--- src/rtl/hazard_scoreboard_pkg.sv ---
// Shared constants for the decode-stage hazard scoreboard.
//   tcode_t / TCODE_UNUSED : T_use/T_new code type; all-ones marks an unused operand
//   stage_e                : post-decode stage index names (0 = E, 1 = M, 2 = W)
//   FWD_RF / fwd_code()    : forward-select encoding (0 = register file, k+1 = stage k)
//   STALL_CNT_MAX          : saturation value of the stall-cycle counter
package hazard_scoreboard_pkg;

  typedef logic [2:0] tcode_t;
  localparam tcode_t TCODE_UNUSED = '1;

  typedef enum int unsigned {
    STG_E = 0,
    STG_M = 1,
    STG_W = 2
  } stage_e;

  localparam int FWD_RF = 0;

  // Forward-select code that picks the result held in post-decode stage k.
  function automatic int fwd_code(input int stage);
    return stage + 1;
  endfunction

  localparam logic [31:0] STALL_CNT_MAX = 32'hFFFF_FFFF;

endpackage

--- src/rtl/hazard_scoreboard_if.sv ---
// Decode-side hazard interface.
//   master : the decoder; drives the D-stage instruction description and ext_stall
//   slave  : the scoreboard; returns stall, forward selects and the stall count
// d_src/d_tuse/d_fwd/e_fwd are packed per source, source s at [s*W +: W].
interface hazard_scoreboard_if #(
  parameter int NUM_SRC = 2,
  parameter int AW      = 5,
  parameter int TW      = 3,
  parameter int SELW    = 2
);

  logic                   d_valid;
  logic [NUM_SRC*AW-1:0]  d_src;
  logic [NUM_SRC*TW-1:0]  d_tuse;
  logic                   d_wr_en;
  logic [AW-1:0]          d_wr_addr;
  logic [TW-1:0]          d_tnew;
  logic                   ext_stall;
  logic                   stall;
  logic [NUM_SRC*SELW-1:0] d_fwd;
  logic [NUM_SRC*SELW-1:0] e_fwd;
  logic [31:0]            stall_cnt;

  modport master (
    output d_valid, d_src, d_tuse, d_wr_en, d_wr_addr, d_tnew, ext_stall,
    input  stall, d_fwd, e_fwd, stall_cnt
  );

  modport slave (
    input  d_valid, d_src, d_tuse, d_wr_en, d_wr_addr, d_tnew, ext_stall,
    output stall, d_fwd, e_fwd, stall_cnt
  );

endinterface

--- src/rtl/hazard_scoreboard_match.sv ---
// hazard_match: youngest-match priority finder over the in-flight write entries.
//   addr      : register being looked up (register 0 never matches)
//   ent_*     : entry array, index 0 = youngest (E)
//   hit       : some entry in LO..N-1 matches
//   index     : lowest matching entry index
//   tnew      : that entry's remaining T_new
// LO lets the E-stage consumer skip entry 0, which is its own instruction.
module hazard_match #(
  parameter int N  = 3,
  parameter int AW = 5,
  parameter int TW = 3,
  parameter int LO = 0,
  parameter int IW = (N > 1) ? $clog2(N) : 1
) (
  input  logic [AW-1:0] addr,
  input  logic          ent_valid [N],
  input  logic [AW-1:0] ent_addr  [N],
  input  logic [TW-1:0] ent_tnew  [N],
  output logic          hit,
  output logic [IW-1:0] index,
  output logic [TW-1:0] tnew
);

  // NOTE: every output gets a default before the loop so no path through the
  // block leaves a value unassigned, which would otherwise infer a latch.
  always_comb begin
    hit   = 1'b0;
    index = '0;
    tnew  = '0;
    // Scan oldest to youngest; the last hit written is the youngest one.
    for (int k = N - 1; k >= LO; k--) begin
      if (ent_valid[k] && addr != '0 && ent_addr[k] == addr) begin
        hit   = 1'b1;
        index = IW'(k);
        tnew  = ent_tnew[k];
      end
    end
  end

endmodule

--- src/rtl/hazard_scoreboard.sv ---
// hazard_scoreboard: decode-stage hazard unit for the pipelined MIPS core.
//   clk, reset : clock; asynchronous active-high reset
//   bus.slave  : D-stage instruction (valid, sources, T_use, write enable/addr,
//                T_new), ext_stall in; stall, d_fwd, e_fwd, stall_cnt out
// Entry k tracks the register write of the instruction in post-decode stage k;
// tnew counts cycles until that result exists, relative to the current cycle.
module hazard_scoreboard
  import hazard_scoreboard_pkg::*;
#(
  parameter int NUM_STAGES = 3,
  parameter int NUM_SRC    = 2,
  parameter int AW         = 5,
  parameter int TW         = $bits(tcode_t),
  parameter int SELW       = 2
) (
  input  logic              clk,
  input  logic              reset,
  hazard_scoreboard_if.slave bus
);

  localparam int IW = (NUM_STAGES > 1) ? $clog2(NUM_STAGES) : 1;

  // In-flight write entries, index 0 = E.
  logic          ent_valid [NUM_STAGES];
  logic [AW-1:0] ent_addr  [NUM_STAGES];
  logic [TW-1:0] ent_tnew  [NUM_STAGES];

  // Sources of the instruction currently in E.
  logic          e_src_valid [NUM_SRC];
  logic [AW-1:0] e_src_addr  [NUM_SRC];

  logic          d_hit  [NUM_SRC];
  logic [IW-1:0] d_idx  [NUM_SRC];
  logic [TW-1:0] d_tnm  [NUM_SRC];
  logic          e_hit  [NUM_SRC];
  logic [IW-1:0] e_idx  [NUM_SRC];
  logic [TW-1:0] e_tnm  [NUM_SRC];

  logic [NUM_SRC-1:0]      hazard;
  logic [NUM_SRC*SELW-1:0] d_fwd_v;
  logic [NUM_SRC*SELW-1:0] e_fwd_v;
  logic                    stall;
  logic [31:0]             stall_cnt_q;

  function automatic logic [TW-1:0] sat_dec(input logic [TW-1:0] t);
    return (t == '0) ? '0 : t - 1'b1;
  endfunction

  for (genvar s = 0; s < NUM_SRC; s++) begin : g_src
    hazard_match #(.N(NUM_STAGES), .AW(AW), .TW(TW), .LO(0), .IW(IW)) u_d_match (
      .addr      (bus.d_src[s*AW +: AW]),
      .ent_valid (ent_valid),
      .ent_addr  (ent_addr),
      .ent_tnew  (ent_tnew),
      .hit       (d_hit[s]),
      .index     (d_idx[s]),
      .tnew      (d_tnm[s])
    );

    hazard_match #(.N(NUM_STAGES), .AW(AW), .TW(TW), .LO(int'(STG_M)), .IW(IW)) u_e_match (
      .addr      (e_src_addr[s]),
      .ent_valid (ent_valid),
      .ent_addr  (ent_addr),
      .ent_tnew  (ent_tnew),
      .hit       (e_hit[s]),
      .index     (e_idx[s]),
      .tnew      (e_tnm[s])
    );

    // By the time an instruction reaches E, every older write it depends on
    // must already have its result, otherwise the D-stage stall let it through early.
    always_ff @(posedge clk) begin
      if (!reset) begin
        assert (!(e_src_valid[s] && e_hit[s] && e_tnm[s] != '0));
      end
    end
  end

  always_comb begin
    hazard  = '0;
    d_fwd_v = '0;
    e_fwd_v = '0;
    for (int s = 0; s < NUM_SRC; s++) begin
      // An all-ones T_use means the operand is not read at all.
      if (!(&bus.d_tuse[s*TW +: TW]) && d_hit[s] && d_tnm[s] > bus.d_tuse[s*TW +: TW]) begin
        hazard[s] = 1'b1;
      end
      d_fwd_v[s*SELW +: SELW] = (d_hit[s] && d_tnm[s] == '0) ?
                                SELW'(fwd_code(int'(d_idx[s]))) : SELW'(FWD_RF);
      e_fwd_v[s*SELW +: SELW] = (e_src_valid[s] && e_hit[s] && e_tnm[s] == '0) ?
                                SELW'(fwd_code(int'(e_idx[s]))) : SELW'(FWD_RF);
    end
  end

  assign stall         = (|hazard) | bus.ext_stall;
  assign bus.stall     = stall;
  assign bus.d_fwd     = d_fwd_v;
  assign bus.e_fwd     = e_fwd_v;
  assign bus.stall_cnt = stall_cnt_q;

  // NOTE: sequential state uses non-blocking assignments so every flop samples
  // the pre-edge values, which is what makes the entry shift register shift.
  // The entry array is only NUM_STAGES flops deep, so it is fully reset rather
  // than treated as an unreset memory; valid alone would not clear stale tnew.
  always_ff @(posedge clk or posedge reset) begin
    if (reset) begin
      for (int k = 0; k < NUM_STAGES; k++) begin
        ent_valid[k] <= 1'b0;
        ent_addr[k]  <= '0;
        ent_tnew[k]  <= '0;
      end
      for (int s = 0; s < NUM_SRC; s++) begin
        e_src_valid[s] <= 1'b0;
        e_src_addr[s]  <= '0;
      end
      stall_cnt_q <= '0;
    end else begin
      for (int k = 1; k < NUM_STAGES; k++) begin
        ent_valid[k] <= ent_valid[k-1];
        ent_addr[k]  <= ent_addr[k-1];
        ent_tnew[k]  <= sat_dec(ent_tnew[k-1]);
      end

      // A stalled D instruction stays put and E receives a bubble.
      if (!stall && bus.d_valid && bus.d_wr_en && bus.d_wr_addr != '0) begin
        ent_valid[0] <= 1'b1;
        ent_addr[0]  <= bus.d_wr_addr;
        ent_tnew[0]  <= sat_dec(bus.d_tnew);
      end else begin
        ent_valid[0] <= 1'b0;
        ent_addr[0]  <= '0;
        ent_tnew[0]  <= '0;
      end

      for (int s = 0; s < NUM_SRC; s++) begin
        if (!stall) begin
          e_src_valid[s] <= bus.d_valid && !(&bus.d_tuse[s*TW +: TW]);
          e_src_addr[s]  <= bus.d_src[s*AW +: AW];
        end else begin
          e_src_valid[s] <= 1'b0;
          e_src_addr[s]  <= '0;
        end
      end

      if (stall && stall_cnt_q != STALL_CNT_MAX) begin
        stall_cnt_q <= stall_cnt_q + 32'd1;
      end
    end
  end

endmodule

--- src/flat_wrapper.sv ---
// flat-port wrapper written by rule: the top's interface ports become plain ports
module hazard_scoreboard_flat import hazard_scoreboard_pkg::*;
#(
  parameter int NUM_STAGES = 3,
  parameter int NUM_SRC    = 2,
  parameter int AW         = 5,
  parameter int TW         = $bits(tcode_t),
  parameter int SELW       = 2
)
  (clk, reset, bus_d_valid, bus_d_src, bus_d_tuse, bus_d_wr_en, bus_d_wr_addr, bus_d_tnew, bus_ext_stall, bus_stall, bus_d_fwd, bus_e_fwd, bus_stall_cnt);
  hazard_scoreboard_if #(.NUM_SRC(NUM_SRC), .AW(AW), .TW(TW), .SELW(SELW)) bus_i ();
  input  logic clk;
  input  logic reset;
  input wire logic [$bits(bus_i.d_valid)-1:0] bus_d_valid;
  input wire logic [$bits(bus_i.d_src)-1:0] bus_d_src;
  input wire logic [$bits(bus_i.d_tuse)-1:0] bus_d_tuse;
  input wire logic [$bits(bus_i.d_wr_en)-1:0] bus_d_wr_en;
  input wire logic [$bits(bus_i.d_wr_addr)-1:0] bus_d_wr_addr;
  input wire logic [$bits(bus_i.d_tnew)-1:0] bus_d_tnew;
  input wire logic [$bits(bus_i.ext_stall)-1:0] bus_ext_stall;
  output wire logic [$bits(bus_i.stall)-1:0] bus_stall;
  output wire logic [$bits(bus_i.d_fwd)-1:0] bus_d_fwd;
  output wire logic [$bits(bus_i.e_fwd)-1:0] bus_e_fwd;
  output wire logic [$bits(bus_i.stall_cnt)-1:0] bus_stall_cnt;
  assign bus_i.d_valid = bus_d_valid;
  assign bus_i.d_src = bus_d_src;
  assign bus_i.d_tuse = bus_d_tuse;
  assign bus_i.d_wr_en = bus_d_wr_en;
  assign bus_i.d_wr_addr = bus_d_wr_addr;
  assign bus_i.d_tnew = bus_d_tnew;
  assign bus_i.ext_stall = bus_ext_stall;
  assign bus_stall = bus_i.stall;
  assign bus_d_fwd = bus_i.d_fwd;
  assign bus_e_fwd = bus_i.e_fwd;
  assign bus_stall_cnt = bus_i.stall_cnt;
  hazard_scoreboard #(.NUM_STAGES(NUM_STAGES), .NUM_SRC(NUM_SRC), .AW(AW), .TW(TW), .SELW(SELW)) u_core (.clk(clk), .reset(reset), .bus(bus_i));
endmodule
--- config.mk ---
export PLATFORM = asap7
export DESIGN_NAME = hazard_scoreboard_flat
export DESIGN_NICKNAME = d
export VERILOG_FILES = /design/src/rtl/hazard_scoreboard_pkg.sv /design/src/rtl/hazard_scoreboard_if.sv /design/src/rtl/hazard_scoreboard_match.sv /design/src/rtl/hazard_scoreboard.sv /design/src/flat_wrapper.sv
export SDC_FILE = /design/constraint.sdc
export NUM_CORES = 1
export LEC_CHECK = 0
export BUFFER_PORTS_ARGS = -buffer_cell BUFx3_ASAP7_75t_R
export CORE_MARGIN = 1.2
export CORE_UTILIZATION = 52
export CORNER = TC
export CTS_CLUSTER_DIAMETER = 10
export DETAILED_ROUTE_END_ITERATION = 8
export GPL_TIMING_DRIVEN = 0
export HOLD_SLACK_MARGIN = 2.0
export PLACE_DENSITY = 0.82
export SLEW_MARGIN = 5
export SYNTH_ARGS = -nofsm -noshare
export SYNTH_HDL_FRONTEND = slang
export SYNTH_SLANG_ARGS = --single-unit
--- constraint.sdc ---
# times in ps, capacitances in fF
create_clock -name clk -period 410 [get_ports clk]
set_input_delay 0 -clock clk [delete_from_list [all_inputs] [get_ports clk]]
set_output_delay 0 -clock clk [all_outputs]
set_load 2 [all_outputs]
==> insert_results.sql <==
INSERT INTO impl_metrics (metric_group, metric, value, unit) VALUES
('yosys', 'fraction_of_registers_with_async_set_reset', '1.00', ''),
('sta', 'finalHoldViolCount', '0', ''),
('worst_setup_path', 'crit_path_start_kind', 'register', ''),
('sta', 'timing.final.setup_violations', '48', ''),
('clock_tree', 'clk_latency', '64', 'ps'),
('sta', 'fin_setup_tns', '-1345', 'ps'),
('yosys', 'dominantRegCellSynth', 'DFFASRHQNx1', ''),
('floorplanning', 'core_region_area', '114', 'sq um'),
('run_status', 'run_status', 'finished with violations', ''),
('floorplanning', 'floorplan.die_area', '176', 'sq um'),
('final_layout', 'post-route-cell-area', '86.3', 'sq um'),
('worst_setup_path', 'critical_path_arrival', '502', 'ps'),
('sta', 'tightest_slew', '84.8', 'ps'),
('global_routing', 'grt_max_degree', '28', ''),
('global_routing', 'via_count_of_the_first_global_routing_pass', '4832', ''),
('detailed_routing', 'first_pass_iters', '4', ''),
('clock_tree', 'maximum_buffer_depth_of_the_clock_tree', '2', ''),
('sta', 'final_critical_path_setup_slack', '-45.0', 'ps'),
('sta', 'finalMaxSlewViolations', '0', ''),
('detailed_routing', 'drt_via_density', '6.59', ''),
('run_status', 'violations', 'negative setup slack', ''),
('clock_tree', 'clock-sinks', '71', ''),
('detailed_routing', 'drt-total-wl', '1.49', 'mm'),
('sta', 'finalCritPeriodShare', '1.11', ''),
('clock_tree', 'clk_pin_slew', '22', 'ps'),
('final_layout', 'antenna-diode-count', '0', ''),
('yosys', 'yosys.area.top_type_share', '0.439', ''),
('yosys', 'netlist_instances', '399', ''),
('global_routing', 'grt_first_pass_wirelength', '2.39', 'mm'),
('global_routing', 'globalRoute.totalOverflow', '0', ''),
('final_layout', 'share_of_layout_cells_above_drive_strength_1', '0.490', ''),
('clock_tree', 'cts_tree', 'built', ''),
('yosys', 'yosys_register_bits', '71', ''),
('clock_tree', 'total_cts_buffers', '9', ''),
('final_layout', 'n_fill_cell', '481', ''),
('yosys', 'post_synth_main_area_contributors', 'DFFASRHQNx1, XOR2x2, XNOR2x1', ''),
('floorplanning', 'io_pins', '70', ''),
('yosys', 'synth.most_common_cell', 'DFFASRHQNx1', ''),
('sta', 'setup_repair_after_global_routing_missed_its_margin', 'true', ''),
('detailed_routing', 'route.detailed.wl_per_inst', '1.97', 'microns'),
('hold_path', 'hold-path-cell-count', '5', ''),
('sta', 'max_clock_freq', '2.20', 'GHz'),
('power_and_ir_drop', 'p_leak', '68.7', 'nW'),
('floorplanning', 'std_cell_rows', '39', ''),
('sta', 'clock_skew', '5.37', 'ps'),
('worst_setup_path', 'end_kind', 'register', ''),
('final_layout', 'area_growth_syn_to_layout', '40.8', '%'),
('power_and_ir_drop', 'peakVddDrop', '2.15', 'mV'),
('clock_tree', 'cts_root_buffer', 'BUFx4', ''),
('power_and_ir_drop', 'power_density', '5450', 'nW/um^2'),
('placement', 'finalWeightedCongestion', '0.562', ''),
('yosys', 'largest_area_contributor_in_the_netlist', 'DFFASRHQNx1', ''),
('sta', 'worst_slew_margin_rel', '0.735', ''),
('placement', 'post-dp-hpwl', '975', 'microns'),
('yosys', 'synthTopCellsByCount', 'DFFASRHQNx1, INVx1, XOR2x2', ''),
('hold_path', 'min-delay-path-class', 'in -> reg', ''),
('placement', 'port-buffer-count', '69', ''),
('worst_setup_path', 'worstPathRequired', '457', 'ps'),
('worst_setup_path', 'r2r.worst_path.cells', '11', ''),
('yosys', 'post_synth.cell_area_avg', '0.154', 'sq um'),
('yosys', 'synth_seq_area_share', '0.439', ''),
('detailed_routing', 'routed-via-count', '4983', ''),
('run', 'maxCapViolations', '0', ''),
('yosys', 'synth_cell_type_count', '38', ''),
('global_routing', 'grt_usage', '0.105', ''),
('floorplanning', 'start_util', '0.539', ''),
('detailed_routing', 'drt.antenna.violating_nets', '0', ''),
('yosys', 'netlist_area', '61.3', 'sq um'),
('worst_setup_path', 'critical_path.max_fanout', '4', ''),
('sta', 'post_layout_minimum_cycle_time', '455', 'ps'),
('worst_setup_path', 'timing.setup.critical_path_class', 'reg -> reg', ''),
('clock_tree', 'h_tree_levels', '3', ''),
('detailed_routing', 'drt_iter0_drc', '106', ''),
('floorplanning', 'die_w', '13.3', 'microns'),
('yosys', 'yosysWarningCount', '1', ''),
('final_layout', 'num-nets-final', '702', ''),
('placement', 'placedInstanceArea', '73.7', 'sq um'),
('floorplanning', 'fp.dieH', '13.3', 'microns'),
('detailed_routing', 'route.detailed.drc', '0', '');
==> worst max-delay path, stage by stage (launching register included) <==
cell and delay [ps]:
DFFASRHQNx1 73, XOR2x2 40, AND4x2 43, NAND3x1 18, OA211x2 45, OR2x2 27, AO221x1 28, OA211x2 42
BUFx6f 23, BUFx6f 18, OR5x1 46, XNOR2x2 32
==> sequential cells by signal, summed over array words and instances, names as in the netlist <==
| signal | count |
|---|---|
| u_core.ent_tnew | 9 |
| u_core.ent_addr | 15 |
| u_core.ent_valid | 3 |
| u_core.bus.stall_cnt | 32 |
| u_core.e_src_addr | 10 |
| u_core.e_src_valid | 2 |
==> report_power, final <==
part           switching [mW]  total, mW  internal (mW)
sequential             0.0150      0.181          0.166
clock                  0.0723      0.141         0.0688
combinational          0.0677      0.149         0.0808
total                   0.155      0.471          0.316
==> cell type report <==
cell class | instances | area [sq um] | area share
clock buffer | 14 | 1.55 | 0.0179
sequential | 71 | 26.9 | 0.312
buffer | 9 | 1.37 | 0.0159
timing repair buffer | 195 | 16.9 | 0.195
inverter | 64 | 2.87 | 0.0333
tap | 78 | 2.27 | 0.0263
multi-input combinational | 252 | 31.2 | 0.362
clock inverter | 2 | 0.146 | 0.00169
tie | 71 | 3.11 | 0.0360
==> final timing paths <==
kind / slack, ps / start / endpoint
worst max-delay path: -45 / u_core.ent_addr[10] / u_core.bus.stall_cnt[3]
worst min-delay path: 4 / bus_d_wr_addr[2] / u_core.ent_addr[12]
worst max register to register: -45 / u_core.ent_addr[10] / u_core.bus.stall_cnt[3]
worst min register to register: 53 / u_core.ent_valid[2] / u_core.ent_valid[1]
max in group asynchronous: 350 / reset / u_core.e_src_addr[8]
min in group asynchronous: 9 / reset / u_core.ent_addr[2]
==> cells by family (layout without fill, tap and decap cells) <==
group,Yosys count,in the layout,synth area share
compound gates,45,45,0.0906
fa+ha+maj,1,1,0.00214
simple gates,135,135,0.217
xor+xnor,71,71,0.190
buf+inv,75,284,0.0611
flops,71,71,0.439
other cells,1,71,0.000713
==> repair_timing <==
| action | CTS | global route |
|---|---|---|
| hold buffers | 77 | 2 |
| setup buffers | 39 | 4 |
| setup endpoints to repair | 53 | 56 |
| resized for setup | 26 | 4 |
| gates cloned | 2 | 0 |
| endpoints found under the hold margin | 43 | 2 |
| pin swaps | 32 | 12 |
==> stage by stage <==
stage	instances	hold WS, ps	total power, mW	setup WS [ps]	utilization
floorplan	469	1.82	0.263	-41.4	-
global placement	616	21.2	0.301	-72.8	0.643
detailed placement	618	21.1	0.304	-75.4	0.648
CTS	750	-1.89	0.466	-42.7	0.753
global route	756	2.07	0.486	-55.0	0.759
finish	756	3.75	0.471	-45.0	0.759
==> metal layers <==
metal	global-route usage	routed length (microns)	vias to the layer above
M1	-	-	1816
M2	0.214	469	2709
M3	0.232	799	406
M4	0.0334	170	52
M5	0.0280	49	0
M6	0	0	0
M7	0	0	-
==> placed cells by master (no fill, tap or decap), types with 2 or more instances in the layout <==
master	instances
NAND2x1	7
DFFASRHQNx1	71
AO221x1	3
BUFx3	107
AND4x2	4
AO21x1	6
BUFx10	2
OA211x2	8
BUFx4	9
AOI21x1	5
AND4x1	12
AND5x1	4
TIEHIx1	71
OR5x1	18
NOR2x1	6
BUFx12f	3
AOI211x1	3
AND3x1	10
AND3x4	2
OR3x1	22
XNOR2x1	18
BUFx2	84
BUFx4f	2
OA21x2	7
AND2x2	20
XNOR2x2	7
XOR2x2	46
INVx1	62
OR2x2	4
NAND3x1	3
OR4x1	16
INVx3	2
BUFx6f	9
BUFx16f	2
OAI21x1	7
No activity file was read; power rests on OpenSTA's default activity.
